File: config.mk
export PLATFORM = asap7
export DESIGN_NAME = hazard_ctrl_unit
export DESIGN_NICKNAME = d
export VERILOG_FILES = /design/src/rtl/hazard_pkg.sv /design/src/rtl/hazard_perf_counter.sv /design/src/rtl/hazard_ctrl_unit.sv
export SDC_FILE = /design/constraint.sdc
export NUM_CORES = 1
export LEC_CHECK = 0
export BUFFER_PORTS_ARGS = -buffer_cell BUFx2_ASAP7_75t_R
export CAP_MARGIN = 20
export CORE_MARGIN = 2
export CORE_UTILIZATION = 37
export CORNER = BC
export CTS_BUF_LIST = BUFx8_ASAP7_75t_R
export DETAILED_ROUTE_END_ITERATION = 8
export PLACE_DENSITY = 0.8
export RECOVER_POWER = 50
export SETUP_SLACK_MARGIN = 50.0
export SYNTH_ARGS = -nofsm -noshare
export SYNTH_HDL_FRONTEND = slang
export SYNTH_SLANG_ARGS = --single-unit
File: constraint.sdc
# times in ps, capacitances in fF
create_clock -name clk_i -period 120 [get_ports clk_i]
set_clock_uncertainty 5 [all_clocks]
set_input_delay 6 -clock clk_i [delete_from_list [all_inputs] [get_ports clk_i]]
set_output_delay 6 -clock clk_i [all_outputs]
set_load 0.5 [all_outputs]
File: src/rtl/hazard_pkg.sv
// Shared definitions for the hazard control unit: FSM encoding and widths.
package hazard_pkg;

  typedef enum logic {
    IDLE  = 1'b0,
    LWAIT = 1'b1
  } state_t;

  // Register 0 is hard-wired to zero and never creates a dependency.
  localparam int unsigned REG_ZERO = 0;

  // Wait counter width; covers LOAD_LAT up to 15.
  localparam int WCNT_W = 4;

endpackage

File: src/rtl/hazard_perf_counter.sv
// Saturating event counter used for stall accounting.
module hazard_perf_counter #(
  parameter int CNT_W = 32
) (
  input  logic             clk_i,
  input  logic             rst_n_i,
  input  logic             en_i,
  output logic [CNT_W-1:0] cnt_o
);

  always_ff @(posedge clk_i or negedge rst_n_i) begin
    if (!rst_n_i)
      cnt_o <= '0;
    else if (en_i && (cnt_o != '1))
      cnt_o <= cnt_o + 1'b1;
  end

endmodule

File: src/rtl/hazard_ctrl_unit.sv
// Pipeline hazard control beside ID: load-use, mul/div interlock, branch squash.
// Define HAZARD_PERF_EN to build the stall performance counter.
module hazard_ctrl_unit
  import hazard_pkg::*;
#(
  parameter int R_AW     = 5,
  parameter int LOAD_LAT = 1,
  parameter int CNT_W    = 32
) (
  input  logic             clk_i,
  input  logic             rst_n_i,
  input  logic [R_AW-1:0]  ID_rs_i,
  input  logic [R_AW-1:0]  ID_rt_i,
  input  logic             ID_rs_used_i,
  input  logic             ID_rt_used_i,
  input  logic             ID_mdu_use_i,
  input  logic [R_AW-1:0]  EX_rt_i,
  input  logic             EX_mem_read_i,
  input  logic             mdu_busy_i,
  input  logic             EX_branch_taken_i,
  output logic             pc_keep_o,
  output logic             IF_ID_keep_o,
  output logic             IF_ID_flush_o,
  output logic             ID_EX_zero_o,
  output logic [CNT_W-1:0] stall_cnt_o
);

  localparam logic [WCNT_W-1:0] LAT_M1 = WCNT_W'(LOAD_LAT - 1);
  localparam bit                MULTI  = (LOAD_LAT > 1);

  state_t            state, state_nxt;
  logic [WCNT_W-1:0] wcnt, wcnt_nxt;
  logic              load_hz, mdu_hz;

  assign load_hz = EX_mem_read_i && (EX_rt_i != R_AW'(REG_ZERO)) &&
                   ((ID_rs_used_i && (ID_rs_i == EX_rt_i)) ||
                    (ID_rt_used_i && (ID_rt_i == EX_rt_i)));
  assign mdu_hz  = ID_mdu_use_i && mdu_busy_i;

  always_ff @(posedge clk_i or negedge rst_n_i) begin
    if (!rst_n_i) begin
      state <= IDLE;
      wcnt  <= '0;
    end else begin
      state <= state_nxt;
      wcnt  <= wcnt_nxt;
    end
  end

  always_comb begin
    state_nxt     = state;
    wcnt_nxt      = wcnt;
    pc_keep_o     = 1'b0;
    IF_ID_keep_o  = 1'b0;
    IF_ID_flush_o = 1'b0;
    ID_EX_zero_o  = 1'b0;
    if (EX_branch_taken_i) begin
      // Let the PC take the target; whatever sits in ID is wrong-path.
      IF_ID_flush_o = 1'b1;
      ID_EX_zero_o  = 1'b1;
      state_nxt     = IDLE;
      wcnt_nxt      = '0;
    end else if (state == LWAIT) begin
      pc_keep_o    = 1'b1;
      IF_ID_keep_o = 1'b1;
      ID_EX_zero_o = 1'b1;
      if (wcnt == WCNT_W'(1)) begin
        state_nxt = IDLE;
        wcnt_nxt  = '0;
      end else begin
        wcnt_nxt  = wcnt - 1'b1;
      end
    end else if (load_hz) begin
      pc_keep_o    = 1'b1;
      IF_ID_keep_o = 1'b1;
      ID_EX_zero_o = 1'b1;
      if (MULTI) begin
        state_nxt = LWAIT;
        wcnt_nxt  = LAT_M1;
      end
    end else if (mdu_hz) begin
      pc_keep_o    = 1'b1;
      IF_ID_keep_o = 1'b1;
      ID_EX_zero_o = 1'b1;
    end
  end

`ifdef HAZARD_PERF_EN
  hazard_perf_counter #(.CNT_W(CNT_W)) u_perf (
    .clk_i   (clk_i),
    .rst_n_i (rst_n_i),
    .en_i    (pc_keep_o),
    .cnt_o   (stall_cnt_o)
  );
`else
  assign stall_cnt_o = '0;
`endif

endmodule

File: asap7_excerpts/config.mk
# Excerpt of asap7/config.mk
# The design's config.mk overrides what is set with ?=.
export DONT_USE_CELLS          = *x1p*_ASAP7* *xp*_ASAP7*
export DONT_USE_CELLS          += SDF* ICG*
export MIN_ROUTING_LAYER       ?= M2
export MIN_CLK_ROUTING_LAYER   ?= M4
export MAX_ROUTING_LAYER       ?= M7
File: asap7_excerpts/tech.lef
# Excerpt of asap7/lef/asap7_tech_1x_201209.lef
LAYER M1
  TYPE ROUTING ;
  DIRECTION VERTICAL ;
  PITCH 0.036 ;
  WIDTH 0.018 ;
END M1
LAYER M2
  TYPE ROUTING ;
  DIRECTION HORIZONTAL ;
  WIDTH 0.018 ;
  PITCH 0.045 0.036 ;
END M2
LAYER M3
  TYPE ROUTING ;
  DIRECTION VERTICAL ;
  PITCH 0.036 ;
  WIDTH 0.018 ;
END M3
LAYER M4
  TYPE ROUTING ;
  DIRECTION HORIZONTAL ;
  PITCH 0.048 ;
  WIDTH 0.024 ;
END M4
LAYER M5
  TYPE ROUTING ;
  DIRECTION VERTICAL ;
  PITCH 0.048 ;
  WIDTH 0.024 ;
END M5
LAYER M6
  TYPE ROUTING ;
  DIRECTION HORIZONTAL ;
  PITCH 0.064 ;
  WIDTH 0.032 ;
END M6
LAYER M7
  TYPE ROUTING ;
  DIRECTION VERTICAL ;
  PITCH 0.064 ;
  WIDTH 0.032 ;
  TYPE ROUTING ;
  DIRECTION VERTICAL ;
END M7
# Excerpt of asap7/lef/asap7sc7p5t_28_R_1x_220121a.lef
SITE asap7sc7p5t
  CLASS CORE ;
  SIZE 0.054 BY 0.270 ;
END asap7sc7p5t
File: asap7_excerpts/setRC.tcl
# Excerpt of asap7/setRC.tcl
# Resistance in kohm and capacitance in fF, per um of wire. Final timing uses extracted values instead.
set_layer_rc -layer M2 -resistance 4.62311E-02 -capacitance 1.84542E-01
set_layer_rc -layer M3 -resistance 3.63251E-02 -capacitance 1.53955E-01
set_layer_rc -layer M4 -resistance 2.03083E-02 -capacitance 1.89434E-01
set_layer_rc -layer M5 -resistance 1.93005E-02 -capacitance 1.71593E-01
set_layer_rc -layer M6 -resistance 1.18619E-02 -capacitance 1.76146E-01
set_layer_rc -layer M7 -resistance 1.25311E-02 -capacitance 1.47030E-01
set_wire_rc -signal -resistance 3.23151E-02 -capacitance 1.73323E-01
set_wire_rc -clock -resistance 5.13971E-02 -capacitance 1.44549E-01
File: asap7_excerpts/cells.lib
/* Parts of the Liberty data used for synthesis and timing (excerpt, values as in the source). It
   holds, for a selection of cell families, the type with the most total area after synthesis of the
   first run. Some cells of the worst setup path after layout of the first run are included. Some of
   that path's arcs have their delay table, with only the index points near the path's slews and
   loads. Further tables are examples, with their first few index points only. Units and nominal
   conditions, the same in each file, are given once. Other cells, attributes and tables are
   omitted. */
/* asap7/lib/NLDM/asap7sc7p5t_INVBUF_RVT_FF_nldm_220122.lib.gz */
library (asap7sc7p5t_INVBUF_RVT_FF_nldm_211120) {
  delay_model : table_lookup;
  capacitive_load_unit (1,ff);
  leakage_power_unit : "1pW";
  time_unit : "1ps";
  voltage_unit : "1V";
  input_threshold_pct_fall : 50;
  input_threshold_pct_rise : 50;
  nom_temperature : 0;
  nom_voltage : 0.77;
  output_threshold_pct_fall : 50;
  output_threshold_pct_rise : 50;
  slew_lower_threshold_pct_fall : 10;
  slew_lower_threshold_pct_rise : 10;
  slew_upper_threshold_pct_fall : 90;
  slew_upper_threshold_pct_rise : 90;
  operating_conditions (PVT_0P77V_0C) {
    process : 1;
    temperature : 0;
    voltage : 0.77;
  }
  lu_table_template (delay_template_7x7_x1) {
    variable_1 : input_net_transition;
    variable_2 : total_output_net_capacitance;
  }
  power_lut_template (power_template_7x7_x1) {
    variable_1 : input_transition_time;
    variable_2 : total_output_net_capacitance;
  }
  cell (BUFx2_ASAP7_75t_R) {
    area : 0.0729;
    leakage_power () {
      value : 86.9786;
    }
    pin (Y) {
      direction : output;
      function : "A";
      internal_power () {
        related_pin : "A";
        rise_power (power_template_7x7_x1) {
          index_1 ("5, 10");
          index_2 ("1.44, 2.88");
          values ( \
            "0.225307, 0.235589", \
            "0.218563, 0.227516" \
          );
        }
      }
    }
    pin (A) {
      direction : input;
      capacitance : 0.577042;
    }
  }
  cell (BUFx3_ASAP7_75t_R) {
    area : 0.08748;
    pin (Y) {
      direction : output;
      function : "A";
      timing () {
        related_pin : "A";
        timing_sense : positive_unate;
        timing_type : combinational;
        cell_rise (delay_template_7x7_x1) {
          index_1 ("5, 10, 20");
          index_2 ("1.44, 2.88");
          values ( \
            "11.5991, 13.2707", \
            "13.1278, 14.7776", \
            "15.8255, 17.495" \
          );
        }
      }
    }
    pin (A) {
      direction : input;
      capacitance : 0.693513;
    }
  }
  cell (INVx2_ASAP7_75t_R) {
    area : 0.05832;
    pin (Y) {
      direction : output;
      function : "!A";
      timing () {
        related_pin : "A";
        timing_sense : negative_unate;
        timing_type : combinational;
        cell_rise (delay_template_7x7_x1) {
          index_1 ("20, 40, 80");
          index_2 ("1.44, 2.88, 5.76");
          values ( \
            "8.25895, 11.2629, 15.8389", \
            "10.978, 14.9511, 21.1601", \
            "14.7425, 20.1642, 28.4331" \
          );
        }
      }
    }
    pin (A) {
      direction : input;
      capacitance : 1.32045;
    }
  }
}
/* asap7/lib/NLDM/asap7sc7p5t_SIMPLE_RVT_FF_nldm_211120.lib.gz */
library (asap7sc7p5t_SIMPLE_RVT_FF_nldm_250407) {
  lu_table_template (delay_template_7x7) {
    variable_1 : input_net_transition;
    variable_2 : total_output_net_capacitance;
  }
  cell (AND2x2_ASAP7_75t_R) {
    area : 0.08748;
    cell_leakage_power : 91.3895;
    leakage_power () {
      value : 91.3895;
    }
    pin (Y) {
      direction : output;
      function : "(A * B)";
    }
    pin (A) {
      direction : input;
      capacitance : 0.565527;
    }
    pin (B) {
      direction : input;
      capacitance : 0.577011;
    }
  }
  cell (AND4x1_ASAP7_75t_R) {
    area : 0.10206;
    pin (Y) {
      direction : output;
      function : "(A * B * C * D)";
      timing () {
        related_pin : "D";
        timing_sense : positive_unate;
        timing_type : combinational;
        cell_rise (delay_template_7x7) {
          index_1 ("5, 10");
          index_2 ("0.72, 1.44");
          values ( \
            "21.5407, 24.4278", \
            "22.1376, 25.022" \
          );
        }
      }
    }
    pin (A) {
      direction : input;
      capacitance : 0.65759;
    }
    pin (B) {
      direction : input;
      capacitance : 0.613859;
    }
    pin (C) {
      direction : input;
      capacitance : 0.612111;
    }
    pin (D) {
      direction : input;
      capacitance : 0.630056;
    }
  }
  cell (XNOR2x2_ASAP7_75t_R) {
    area : 0.16038;
    cell_leakage_power : 154.365;
    leakage_power () {
      value : 154.365;
    }
    pin (Y) {
      direction : output;
      function : "(A * B) + (!A * !B)";
      timing () {
        related_pin : "B";
        timing_sense : non_unate;
        timing_type : combinational;
        cell_rise (delay_template_7x7) {
          index_1 ("10, 20");
          index_2 ("1.44, 2.88");
          values ( \
            "21.748, 24.0141", \
            "24.3823, 26.647" \
          );
        }
      }
    }
    pin (A) {
      direction : input;
      capacitance : 1.08224;
    }
    pin (B) {
      direction : input;
      capacitance : 1.01434;
    }
  }
}
/* asap7/lib/NLDM/asap7sc7p5t_SEQ_RVT_FF_nldm_220123.lib */
library (asap7sc7p5t_SEQ_RVT_FF_nldm_220123) {
  cell (DFFASRHQNx1_ASAP7_75t_R) {
    area : 0.37908;
    leakage_power () {
      value : 190.671;
    }
    pin (QN) {
      direction : output;
      function : "IQN";
    }
    pin (CLK) {
      direction : input;
      capacitance : 0.503152;
    }
    pin (D) {
      direction : input;
      capacitance : 0.623429;
    }
    pin (RESETN) {
      direction : input;
      capacitance : 0.802909;
    }
    pin (SETN) {
      direction : input;
      capacitance : 1.16446;
    }
    ff (IQN,IQNN) {
      clear : "!SETN";
      clocked_on : "CLK";
      next_state : "!D";
      preset : "!RESETN";
    }
  }
}
* Cells and area after synthesis of the first run, for the excerpt's cell types *
cells by type
  library cell                   number  area of all instances (sq um)
  BUFx2                          34      2.479
  XNOR2x2                        12      1.925
  DFFASRHQNx1                    5       1.895
  AND2x2                         6       0.525
  AND4x1                         4       0.408
  types not in the excerpt (13)  18      1.473
  total                          79      8.704

* Slew, load and delay along the final worst setup path of the first run *
Loads are pin plus wire capacitance. Wire resistance can move a delay away from a plain table lookup.

start of the path
  kind = register -> register
  clock arrival at the launching flip-flop = 30.8 ps

arc by arc
  library cell  pins       transitions   input wire delay (ps)  slew at the input (ps)  fanout  load (fF)  arc delay (ps)  output arrival (ps)
  DFFASRHQNx1   CLK to QN  rise to fall  0.0                    6.8                     2       2.09       43.8            74.5
  INVx2         A to Y     fall to rise  0.1                    23.1                    2       1.95       9.7             84.4
  BUFx3         A to Y     rise to rise  0.2                    11.9                    1       1.71       13.9            98.5
  BUFx6f        A to Y     rise to rise  0.2                    7.0                     3       3.51       12.1            110.8
  AND4x1        D to Y     rise to rise  0.2                    6.9                     1       1.21       23.7            134.7
  XNOR2x2       B to Y     rise to rise  0.1                    13.6                    1       0.81       21.7            156.5
  AND2x2        B to Y     rise to rise  0.1                    7.1                     1       0.74       13.9            170.5

end of the path
  data arrival time = 170.5 ps
  required time = 132.7 ps
  slack = -37.8 ps

==> qor.txt, run 1 <==
Status: complete, but fails checks
Violated checks: negative setup slack
RSZ-0062 raised after global routing: true
Root Buffer Master: BUFx8
Worst Max-Slew Pin Slew: 32.37 ps
Final hold viol count: 0
Initial Util: 0.3990
Critical Path Source: state
Post-synthesis sequential area ratio: 0.2178
Largest net degree at the start of global routing: 7
Number of diodes: 0
Layout Utilization: 0.5715
Setup-failing EPs final: 8
Pwr/cell area: 19730 nW/um^2
Global-route wire length before repair: 387 um
Post-layout nets: 145
Clk sinks: 5
Cell Area, Synth: 8.704 um^2
Hpwl dp: 233.6 um
Post-synth top area cell: BUFx2
Residual DRC: 0
Most frequently used flop master after synthesis: DFFASRHQNx1
# fillers: 143
Worst skew pair latency: 31 ps
Setup crit end kind: register
Worst Hold Class: input port to async pin
Total CTS buffers: 3
Die height: 8.850 um
Simple-gate share of the synthesized area: 0.1591
Detailed router's first-iteration violation count: 17
#FFs+latches synth: 5
Ys async rst share: 1.000
Xor-xnor portion of the synthesized cell area: 0.2211
Multi-input combinational cell area: 4.243 um^2
Fmax: 6.336 GHz
Setup CP Type: register to register
DR vias: 682
Critical path required time: 133 ps
CTS max path bufs: 2
Largest family of logic cells by synthesized area: buffers and inverters
Final hold slack: 0.8292 ps
Final ANT Viol Nets: 0
I/O pin count: 59
Routed vias/inst: 4.400
Yosys cell types: 18
P_leak: 7.395 nW
Post-place instance area: 10.92 um^2
Slew HR: 0.8989
Crit path time final: 157.8 ps
Max-cap violations: 0
Synthesis Warnings: 1
CTS tree: built
Number of global-route vias before repair: 732
Total Routing Usage GR: 0.03985
DR WL/cell: 1.703 um
Syn Inst Count: 79
# port buffers: 26
Crit Path Max Fanout: 3
Synth top area share: 0.2848
Post-synthesis compound-gate area fraction: 0.08710
Die area: 78.32 um^2
CORE AREA: 21.81 um^2
Grt ovf: 0
Ranking of synthesized cells by area: BUFx2 (28%), XNOR2x2 (22%), DFFASRHQNx1 (22%), AND2x2 (6.0%), AND4x1 (4.7%)
Post-synthesis adder-cell area fraction: 0
Routability cong.: 0.4766
Peak supply drop: 0.007618 V
Routed wire length: 264 um
H-tree depth: 1
Syn-to-layout area delta: 43.22%
R2r startpoint: state
Most frequent cell after synthesis: BUFx2
Crit start category: register
Cell row count: 17
Die X: 8.850 um
Reg clk slew, reported paths: 7 ps
Post-route setup slack: -37.83 ps
FF/Latch Area: 1.895 um^2
Pins Over Slew Limit: 0
Period Utilization, post-route: 1.315
Drt pass-1 iters: 2
Share of cells above drive strength 1: 0.5455
Avg Inst Size Synth: 0.1102 um^2
Fin area: 12.47 um^2
Synth top cells by count: BUFx2 (34), XNOR2x2 (12), AND2x2 (6), DFFASRHQNx1 (5)
CP arrival: 171 ps
## layout by cell type (no fill, tap or decap), drive strengths merged
master,netlist,final
AND2,6,6
AND3,1,1
AND4,4,4
AO21,2,2
AO22,1,1
AO32,1,1
BUF,34,40
DFFASRHQN,5,5
INV,4,5
NOR2,1,1
OA21,3,3
OR2,1,1
OR3,1,1
OR4,1,1
TIEHI,1,5
TIELO,1,32
XNOR2,12,12
## power by group
part	internal, mW	switching, mW	leakage, nW
registers	0.0340	0.00000000000000433	0.496
clock network	0.114	0.0305	0.473
logic	0.0415	0.0256	6.43
## final timing paths
check                          end  slack, ps  cells after the start
max                        wcnt[3]        -38                      6
min                        wcnt[3]        0.8                      4
max reg2reg                wcnt[3]        -38                      6
min reg2reg                  state         59                      3
max in group asynchronous  wcnt[1]         99                      4
min in group clk_i         wcnt[1]          1                      3
## per-layer routing
layer	wire length [um]	global-route usage
M2	82	0.06579
M3	110	0.07278
M4	39	0.03461
M5	31	0.02443
M6	0	0
M7	0	0
## metrics by stage
stage	power [mW]	cells	TNS [ps]	setup slack, ps
2_1_floorplan	0.09362	114	-24.51	-13.00
3_3_place_gp	0.09561	143	-41.63	-11.48
3_5_place_dp	0.09629	143	-49.11	-13.62
4_1_cts	0.2439	152	-140.3	-37.31
5_1_grt	0.2553	155	-217.9	-39.70
6_report	0.2459	155	-200.4	-37.83
## registers in the layout (all words and copies together) (netlist names)
signal  flops
wcnt        4
state       1
## cells by family (layout without fill, tap and decap cells)
group | Yosys count | count (layout)
AOI/OAI and AO/OA | 7 | 7
and+or+nand+nor | 15 | 15
xor gates and xnor gates | 12 | 12
buffers and inverters | 38 | 45
DFF | 5 | 5
other | 2 | 37
## worst max-delay path, stage by stage, from the launching register on
cell         delay, ps
DFFASRHQNx1         44
INVx2               10
BUFx3               14
BUFx6f              12
AND4x1              24
XNOR2x2             22
AND2x2              14
## timing repair
item	CTS	global route
endpoints found under the hold margin	6	0
resized for setup	4	3
setup buffers	1	3
setup endpoints to repair	8	8
hold buffers	4	0
pin swaps	3	4
## final cells by class
class,count,share of cell area
Multi-Input combinational cell,34,0.3404
Timing Repair Buffer,37,0.2374
Clock inverter,1,0.003509
Clock buffer,3,0.04211
Tie cell,37,0.1298
Inverter,4,0.01520
Tap cell,34,0.07953
Sequential cell,5,0.1520
No activity file was read; power rests on OpenSTA's default activity.
==> run 2, diff against run 1 <==
==> constraint.sdc (replaced) <==
# times in ps, capacitances in fF
create_clock -name clk_i -period 120 [get_ports clk_i]
set_clock_uncertainty 5 [all_clocks]
set_input_delay 12 -clock clk_i [delete_from_list [all_inputs] [get_ports clk_i]]
set_output_delay 12 -clock clk_i [all_outputs]
set_load 0.5 [all_outputs]
==> run 2 against run 1 <==
Net effect:
- the run still ends with negative setup slack unresolved
- largest power group unchanged
- hold slack gained 5.1 ps
- non-clock buffer count is the same
- die area is the same
- critical path type is now register to output port
- flip-flop and latch count is the same
==> qor.txt, run 2 (synthesized netlist as in run 1, its figures left out) <==
Worst Hold Class: input port to async pin
Total CTS buffers: 3 (unchanged)
Die area: 78.32 um^2 (unchanged)
Root Buffer Master: BUFx8
Placement Setup Slack: -19.25 ps (-5.628 ps)
Die X: 8.850 um (unchanged)
Total Routing Usage GR: 0.03553 (-0.004321)
Fin area: 12.47 um^2 (unchanged)
Total power draw: 0.2448 mW (-0.47%)
Setup crit end kind: output port
Biggest regs: wcnt: 4 flops, state: 1 flops
Worst skew pair latency: 31 ps (about the same)
R2r startpoint: state
Violated checks: negative setup slack
Largest net degree at the start of global routing: 6 (-1)
Post-layout nets: 145 (unchanged)
I/O pin count: 59 (unchanged)
Routed wire length: 240 um (-9.1%)
Capturing point of the worst reg2reg path: wcnt[3]
Sequential share of power: 0.139 (about the same)
CP arrival: 148 ps (-22 ps)
Drt pass-1 iters: 1 (-1)
Comb pwr share: 0.277 (+0.004)
CORE AREA: 21.81 um^2 (unchanged)
DR WL/cell: 1.548 um (-9.1%)
Sum Neg Setup Slack: -229.7 ps (-29.36 ps)
Pins Over Slew Limit: 0 (unchanged)
Pwr/cell area: 19640 nW/um^2 (-0.47%)
Critical path required time: 103 ps (-30 ps)
Status: complete, but fails checks
Syn-to-layout area delta: 43.22% (unchanged)
Number of diodes: 0 (unchanged)
Share of cells above drive strength 1: 0.5455 (unchanged)
Initial Util: 0.3990 (unchanged)
Die height: 8.850 um (unchanged)
Register bank with the most flops: wcnt
Reg-to-reg slack, setup: -39 ps (about the same)
Number of global-route vias before repair: 699 (-4.5%)
Int Power: 0.1906 mW (+0.41%)
Post-place instance area: 10.92 um^2 (unchanged)
Final ANT Viol Nets: 0 (unchanged)
Routed vias/inst: 4.387 (-0.29%)
Max reg flops: 4 (unchanged)
Net Switching: 0.05420 mW (-3.4%)
Grt ovf: 0 (unchanged)
H-tree depth: 1 (unchanged)
Layout Utilization: 0.5715 (unchanged)
Commonest non-fill, non-tap cells in the layout: TIELOx1 (32), BUFx2 (27), XNOR2x2 (12)
Final hold viol count: 0 (unchanged)
Peak supply drop: 0.005101 V (-33%)
Clock power share: 0.584 (-0.004)
RSZ-0062 raised after global routing: true
Hpwl dp: 221.7 um (-5.1%)
Max-cap violations: 0 (unchanged)
Crit path time final: 165.2 ps (+7.335 ps)
CTS tree: built
Slew HR: 0.9033 (+0.004466)
Crit start category: register
Fmax: 6.055 GHz (-4.4%)
P_leak: 7.296 nW (-1.3%)
Period Utilization, post-route: 1.376 (+0.06113)
CTS max path bufs: 2 (unchanged)
Reg2Reg Depth: 6 (unchanged)
Commonest non-fill, non-tap cell in the layout: TIELOx1
Reg clk slew, reported paths: 7 ps (about the same)
Post-route setup slack: -45.17 ps (-7.335 ps)
Clk sinks: 5 (unchanged)
Setup-failing EPs final: 7 (-1)
Sw Ratio: 0.2215 (-0.006802)
Detailed router's first-iteration violation count: 0 (-17)
Routability cong.: 0.4794 (+0.59%)
Residual DRC: 0 (unchanged)
DR vias: 680 (-0.29%)
# port buffers: 26 (unchanged)
Global-route wire length before repair: 349 um (-9.8%)
Cell row count: 17 (unchanged)
Crit Path Max Fanout: 3 (unchanged)
Setup CP Type: register to output port
Worst Max-Slew Pin Slew: 30.94 ps (-1.429 ps)
run 2: cell counts in the layout (fill, tap and decap cells not counted):
Identical to the previous run, type by type.
run 2: what timing repair did:
action / CTS / global route
gates resized for setup: 4 / 4
pin swaps: 4 / 5
setup endpoints to repair: 8 / 8
hold endpoints to repair: 6 / 0
setup buffers: 1 / 3
hold buffers: 4 / 0
run 2: final cells by class:
| cell class | instances | area (um^2) |
|---|---|---|
| well taps | 34 | 0.9914 |
| multi-input cells | 34 | 4.243 |
| tie cells | 37 | 1.618 |
| flip-flops and latches | 5 | 1.895 |
| repair buffers | 37 | 2.960 |
| inverters | 4 | 0.1895 |
| fillers | 153 | 9.346 |
| clock inverters | 1 | 0.04374 |
| clock buffers | 3 | 0.5249 |
run 2: critical path: stages (launching register included):
cell	delay [ps]
DFFASRHQNx1	46
INVx2	8
AO21x1	18
OR2x2	16
AO21x2	17
BUFx3	12
run 2: per-stage QoR:
step / std cells / hold WS, ps
finish: 155 / 5.938
floorplan: 114 / -9.904
CTS: 152 / 5.607
global placement: 143 / 6.721
global route: 155 / 6.911
detailed placement: 143 / 6.909
run 2: worst max-delay path by stage:
| stage | startpoint | end | slack (ps) | cells past startpoint |
|---|---|---|---|---|
| 3_3_place_gp | EX_rt_i[3] | pc_keep_o | -18 | 6 |
| 4_1_cts | state | ID_EX_zero_o | -46 | 5 |
| 6_report | state | ID_EX_zero_o | -45 | 5 |
| 5_1_grt | state | ID_EX_zero_o | -49 | 5 |
| 3_5_place_dp | EX_rt_i[3] | IF_ID_keep_o | -19 | 6 |
| 2_1_floorplan | state | wcnt[3] | -13 | 4 |
run 2: power groups by stage:
stage,combinational [mW],clock (mW),sequential (mW)
2_1_floorplan,0.0591,0,0.0346
3_3_place_gp,0.0619,0,0.0346
3_5_place_dp,0.0624,0,0.0346
4_1_cts,0.0662,0.144,0.0340
5_1_grt,0.0723,0.147,0.0340
6_report,0.0678,0.143,0.0341
run 2: per-layer routing:
layer / vias to the layer above / GRT usage / wire length [um]
M1: 265 / - / -
M2: 322 / 0.06358 / 84
M3: 63 / 0.05862 / 86
M4: 30 / 0.02465 / 32
M5: 0 / 0.03080 / 37
M6: 0 / 0 / 0
M7: - / 0 / 0
==> run 3, diff against run 2 <==
--- a/config.mk
+++ b/config.mk
@@ -7,7 +7,7 @@
 export LEC_CHECK = 0
 export BUFFER_PORTS_ARGS = -buffer_cell BUFx2_ASAP7_75t_R
 export CAP_MARGIN = 20
-export CORE_MARGIN = 2
+export CORE_MARGIN = 0.5
 export CORE_UTILIZATION = 37
 export CORNER = BC
 export CTS_BUF_LIST = BUFx8_ASAP7_75t_R
@@ -17,4 +17,6 @@
 export SETUP_SLACK_MARGIN = 50.0
 export SYNTH_ARGS = -nofsm -noshare
 export SYNTH_HDL_FRONTEND = slang
+export SYNTH_HIERARCHICAL = 1
+export SYNTH_MINIMUM_KEEP_SIZE = 0
 export SYNTH_SLANG_ARGS = --single-unit
==> run 3 against run 2 <==
Net effect:
- the flow still finishes with violations (negative setup slack)
- power decreased by 0.46%
- critical path depth stayed put
- maximum frequency rose by 1.5%
- area after synthesis stayed put
- critical path type unchanged
- critical endpoint unchanged
- largest cell class unchanged
==> qor.txt, run 3 <==
Final hold slack: 5.748 ps (-0.1906 ps)
#FFs+latches synth: 5 (unchanged)
Max-cap violations: 0 (unchanged)
Fin area: 12.41 um^2 (-0.47%)
Violated checks: negative setup slack
Clk sinks: 5 (unchanged)
Post-layout nets: 145 (unchanged)
# port buffers: 26 (unchanged)
Drt pass-1 iters: 2 (+1)
M4 Use GR: 0.02104 (-0.003606)
Sw Ratio: 0.2179 (-0.003579)
Worst Hold Class: input port to async pin
Peak supply drop: 0.005576 V (+9.3%)
Setup-failing EPs final: 8 (+1)
Synth top cells by count: BUFx2 (34), XNOR2x2 (12), AND2x2 (6), DFFASRHQNx1 (5)
Largest net degree at the start of global routing: 6 (unchanged)
Syn Inst Count: 79 (unchanged)
Detailed router's first-iteration violation count: 3 (+3)
Status: complete, but fails checks
R2r startpoint: state
Sequential share of power: 0.140 (about the same)
Hpwl dp: 139.2 um (-37%)
RSZ-0062 raised after global routing: true
Placement Setup Slack: -18.69 ps (+0.5629 ps)
Final ANT Viol Nets: 0 (unchanged)
CTS max path bufs: 2 (unchanged)
Pins Over Slew Limit: 0 (unchanged)
Number of global-route vias before repair: 779 (+11%)
Yosys cell types: 18 (unchanged)
Int Power: 0.1906 mW (about the same)
Post-synth top area cell: BUFx2
Biggest regs: wcnt: 4 flops, state: 1 flops
Routed wire length: 162 um (-33%)
H-tree depth: 1 (unchanged)
Setup CP Type: register to output port
Ranking of synthesized cells by area: BUFx2 (28%), XNOR2x2 (22%), DFFASRHQNx1 (22%), AND2x2 (6.0%), AND4x1 (4.7%)
Crit path capture: ID_EX_zero_o
Slowest cell on crit path: DFFASRHQNx1
Commonest non-fill, non-tap cell in the layout: TIELOx1
Reg clk slew, reported paths: 7 ps (about the same)
Worst-path cell chain: INVx2 -> AO21x1 -> OR2x2 -> AO21x2 -> BUFx3
Layout Utilization: 0.5625 (-0.009065)
Clock power share: 0.586 (+0.002)
FF/Latch Area: 1.895 um^2 (unchanged)
Critical Path Source: state
I/O pin count: 59 (unchanged)
Routability cong.: 0.4827 (+0.69%)
CP max stage delay: 44 ps (-3 ps)
CORE AREA: 22.06 um^2 (+1.1%)
Grt M2 use: 0.1002 (+0.03665)
Post-synthesis sequential area ratio: 0.2178 (unchanged)
Setup crit end kind: output port
Worst skew pair latency: 31 ps (about the same)
DR vias: 703 (+3.4%)
Most crowded layer after global routing: M3
Die area: 34.22 um^2 (-56%)
Pwr/cell area: 19640 nW/um^2 (about the same)
Most frequent cell after synthesis: BUFx2
Comb pwr share: 0.275 (-0.002)
CTS tree: built
Synthesis Warnings: 32 (+31)
Net Switching: 0.05308 mW (-2.1%)
Initial Util: 0.3946 (-0.004486)
Share of cells above drive strength 1: 0.5455 (unchanged)
Post-place instance area: 11.01 um^2 (+0.80%)
Post-route setup slack: -42.72 ps (+2.449 ps)
Die height: 5.850 um (-34%)
Residual DRC: 0 (unchanged)
Cell Area, Synth: 8.704 um^2 (unchanged)
Total Routing Usage GR: 0.06110 (+0.02558)
Global-route wire length before repair: 266 um (-24%)
Final hold viol count: 0 (unchanged)
Capturing point of the worst reg2reg path: wcnt[3]
Ys async rst share: 1.000 (unchanged)
Critical path required time: 103 ps (about the same)
# fillers: 129 (-16%)
Most frequently used flop master after synthesis: DFFASRHQNx1
P_leak: 7.261 nW (-0.47%)
Register bank with the most flops: wcnt
Period Utilization, post-route: 1.356 (-0.02041)
Cell row count: 17 (unchanged)
Root Buffer Master: BUFx8
Cell count after placement: 144 (+0.70%)
Crit path time final: 162.7 ps (-2.449 ps)
Syn-to-layout area delta: 42.55%
Commonest non-fill, non-tap cells in the layout: TIELOx1 (32), BUFx2 (27), XNOR2x2 (12)
Slew HR: 0.8940 (-0.009313)
Die X: 5.850 um (-34%)
Number of diodes: 0 (unchanged)
Reg2Reg Depth: 6 (unchanged)
Worst Max-Slew Pin Slew: 33.92 ps (+2.980 ps)
Grt ovf: 0 (unchanged)
Fmax: 6.146 GHz (+1.5%)
Total CTS buffers: 3 (unchanged)
Avg Inst Size Synth: 0.1102 um^2 (unchanged)
Max reg flops: 4 (unchanged)
Total power draw: 0.2436 mW (-0.46%)
Crit start category: register
DR WL/cell: 1.045 um (-32%)
CP arrival: 146 ps (-2 ps)
M3 Use GR: 0.1242 (+0.06556)
Fin cells: 155 (unchanged)
Reg-to-reg slack, setup: -36 ps (+3 ps)
Synth top area share: 0.2848 (unchanged)
Sum Neg Setup Slack: -192.5 ps (+37.25 ps)
Multi-input combinational cell area: 4.243 um^2 (unchanged)
Routed vias/inst: 4.535 (+3.4%)
Crit Path Max Fanout: 2 (-1)
run 3: changes by cell type in the layout (fill, tap and decap cells not counted):
cell    change
BUFx3       +1
BUFx6f      -1
run 3: worst max-delay path: cells and delay by family (launching register included):
kind / cells / cell delay, ps
buf+inv: 2 / 19
simple gates: 1 / 17
flops: 1 / 44
compound gates: 2 / 35
run 3: final cells by class:
class | count | share of cell area
timing repair buffer | 37 | 0.2338
clock inverter | 1 | 0.003525
multi-input combinational | 34 | 0.3420
tap | 34 | 0.07991
tie | 37 | 0.1304
clock buffer | 3 | 0.04230
inverter | 4 | 0.01528
sequential | 5 | 0.1528
run 3: worst min path at each step:
stage / start / end / slack [ps] / cells past startpoint
after floorplan: rst_n_i / state / -10 / 0
after global placement: rst_n_i / wcnt[0] / 6 / 1
after detailed placement: rst_n_i / wcnt[0] / 7 / 1
after CTS: rst_n_i / wcnt[3] / 6 / 4
after global routing: rst_n_i / wcnt[3] / 7 / 4
final: rst_n_i / wcnt[3] / 6 / 4
run 3: what timing repair did:
action                     CTS  global route
hold endpoints to repair     6             0
gates resized for setup      4             2
setup endpoints to repair    8             8
pin swaps                    5             0
setup buffers                2             1
hold buffers                 4             0
run 3: power groups by stage:
stage | sequential (mW) | clock (mW) | combinational [mW]
3_3_place_gp | 0.0346 | 0 | 0.0617
6_report | 0.0341 | 0.143 | 0.0669
2_1_floorplan | 0.0346 | 0 | 0.0591
3_5_place_dp | 0.0346 | 0 | 0.0622
5_1_grt | 0.0340 | 0.148 | 0.0705
4_1_cts | 0.0340 | 0.145 | 0.0661
run 3: kinds of logic after synthesis:
kind of cell           count (synthesis)  share of synthesized area
XOR/XNOR                              12                     0.2211
AO/OA/AOI/OAI                          7                    0.08710
flip-flops                             5                     0.2178
AND/OR/NAND/NOR                       15                     0.1591
buffers and inverters                 38                     0.3049
other                                  2                    0.01005
run 3: routing by layer:
metal | routed length (um) | vias up
M7 | 0 | -
M6 | 0 | 0
M5 | 20 | 0
M4 | 19 | 39
M3 | 76 | 76
M2 | 46 | 323
M1 | - | 265
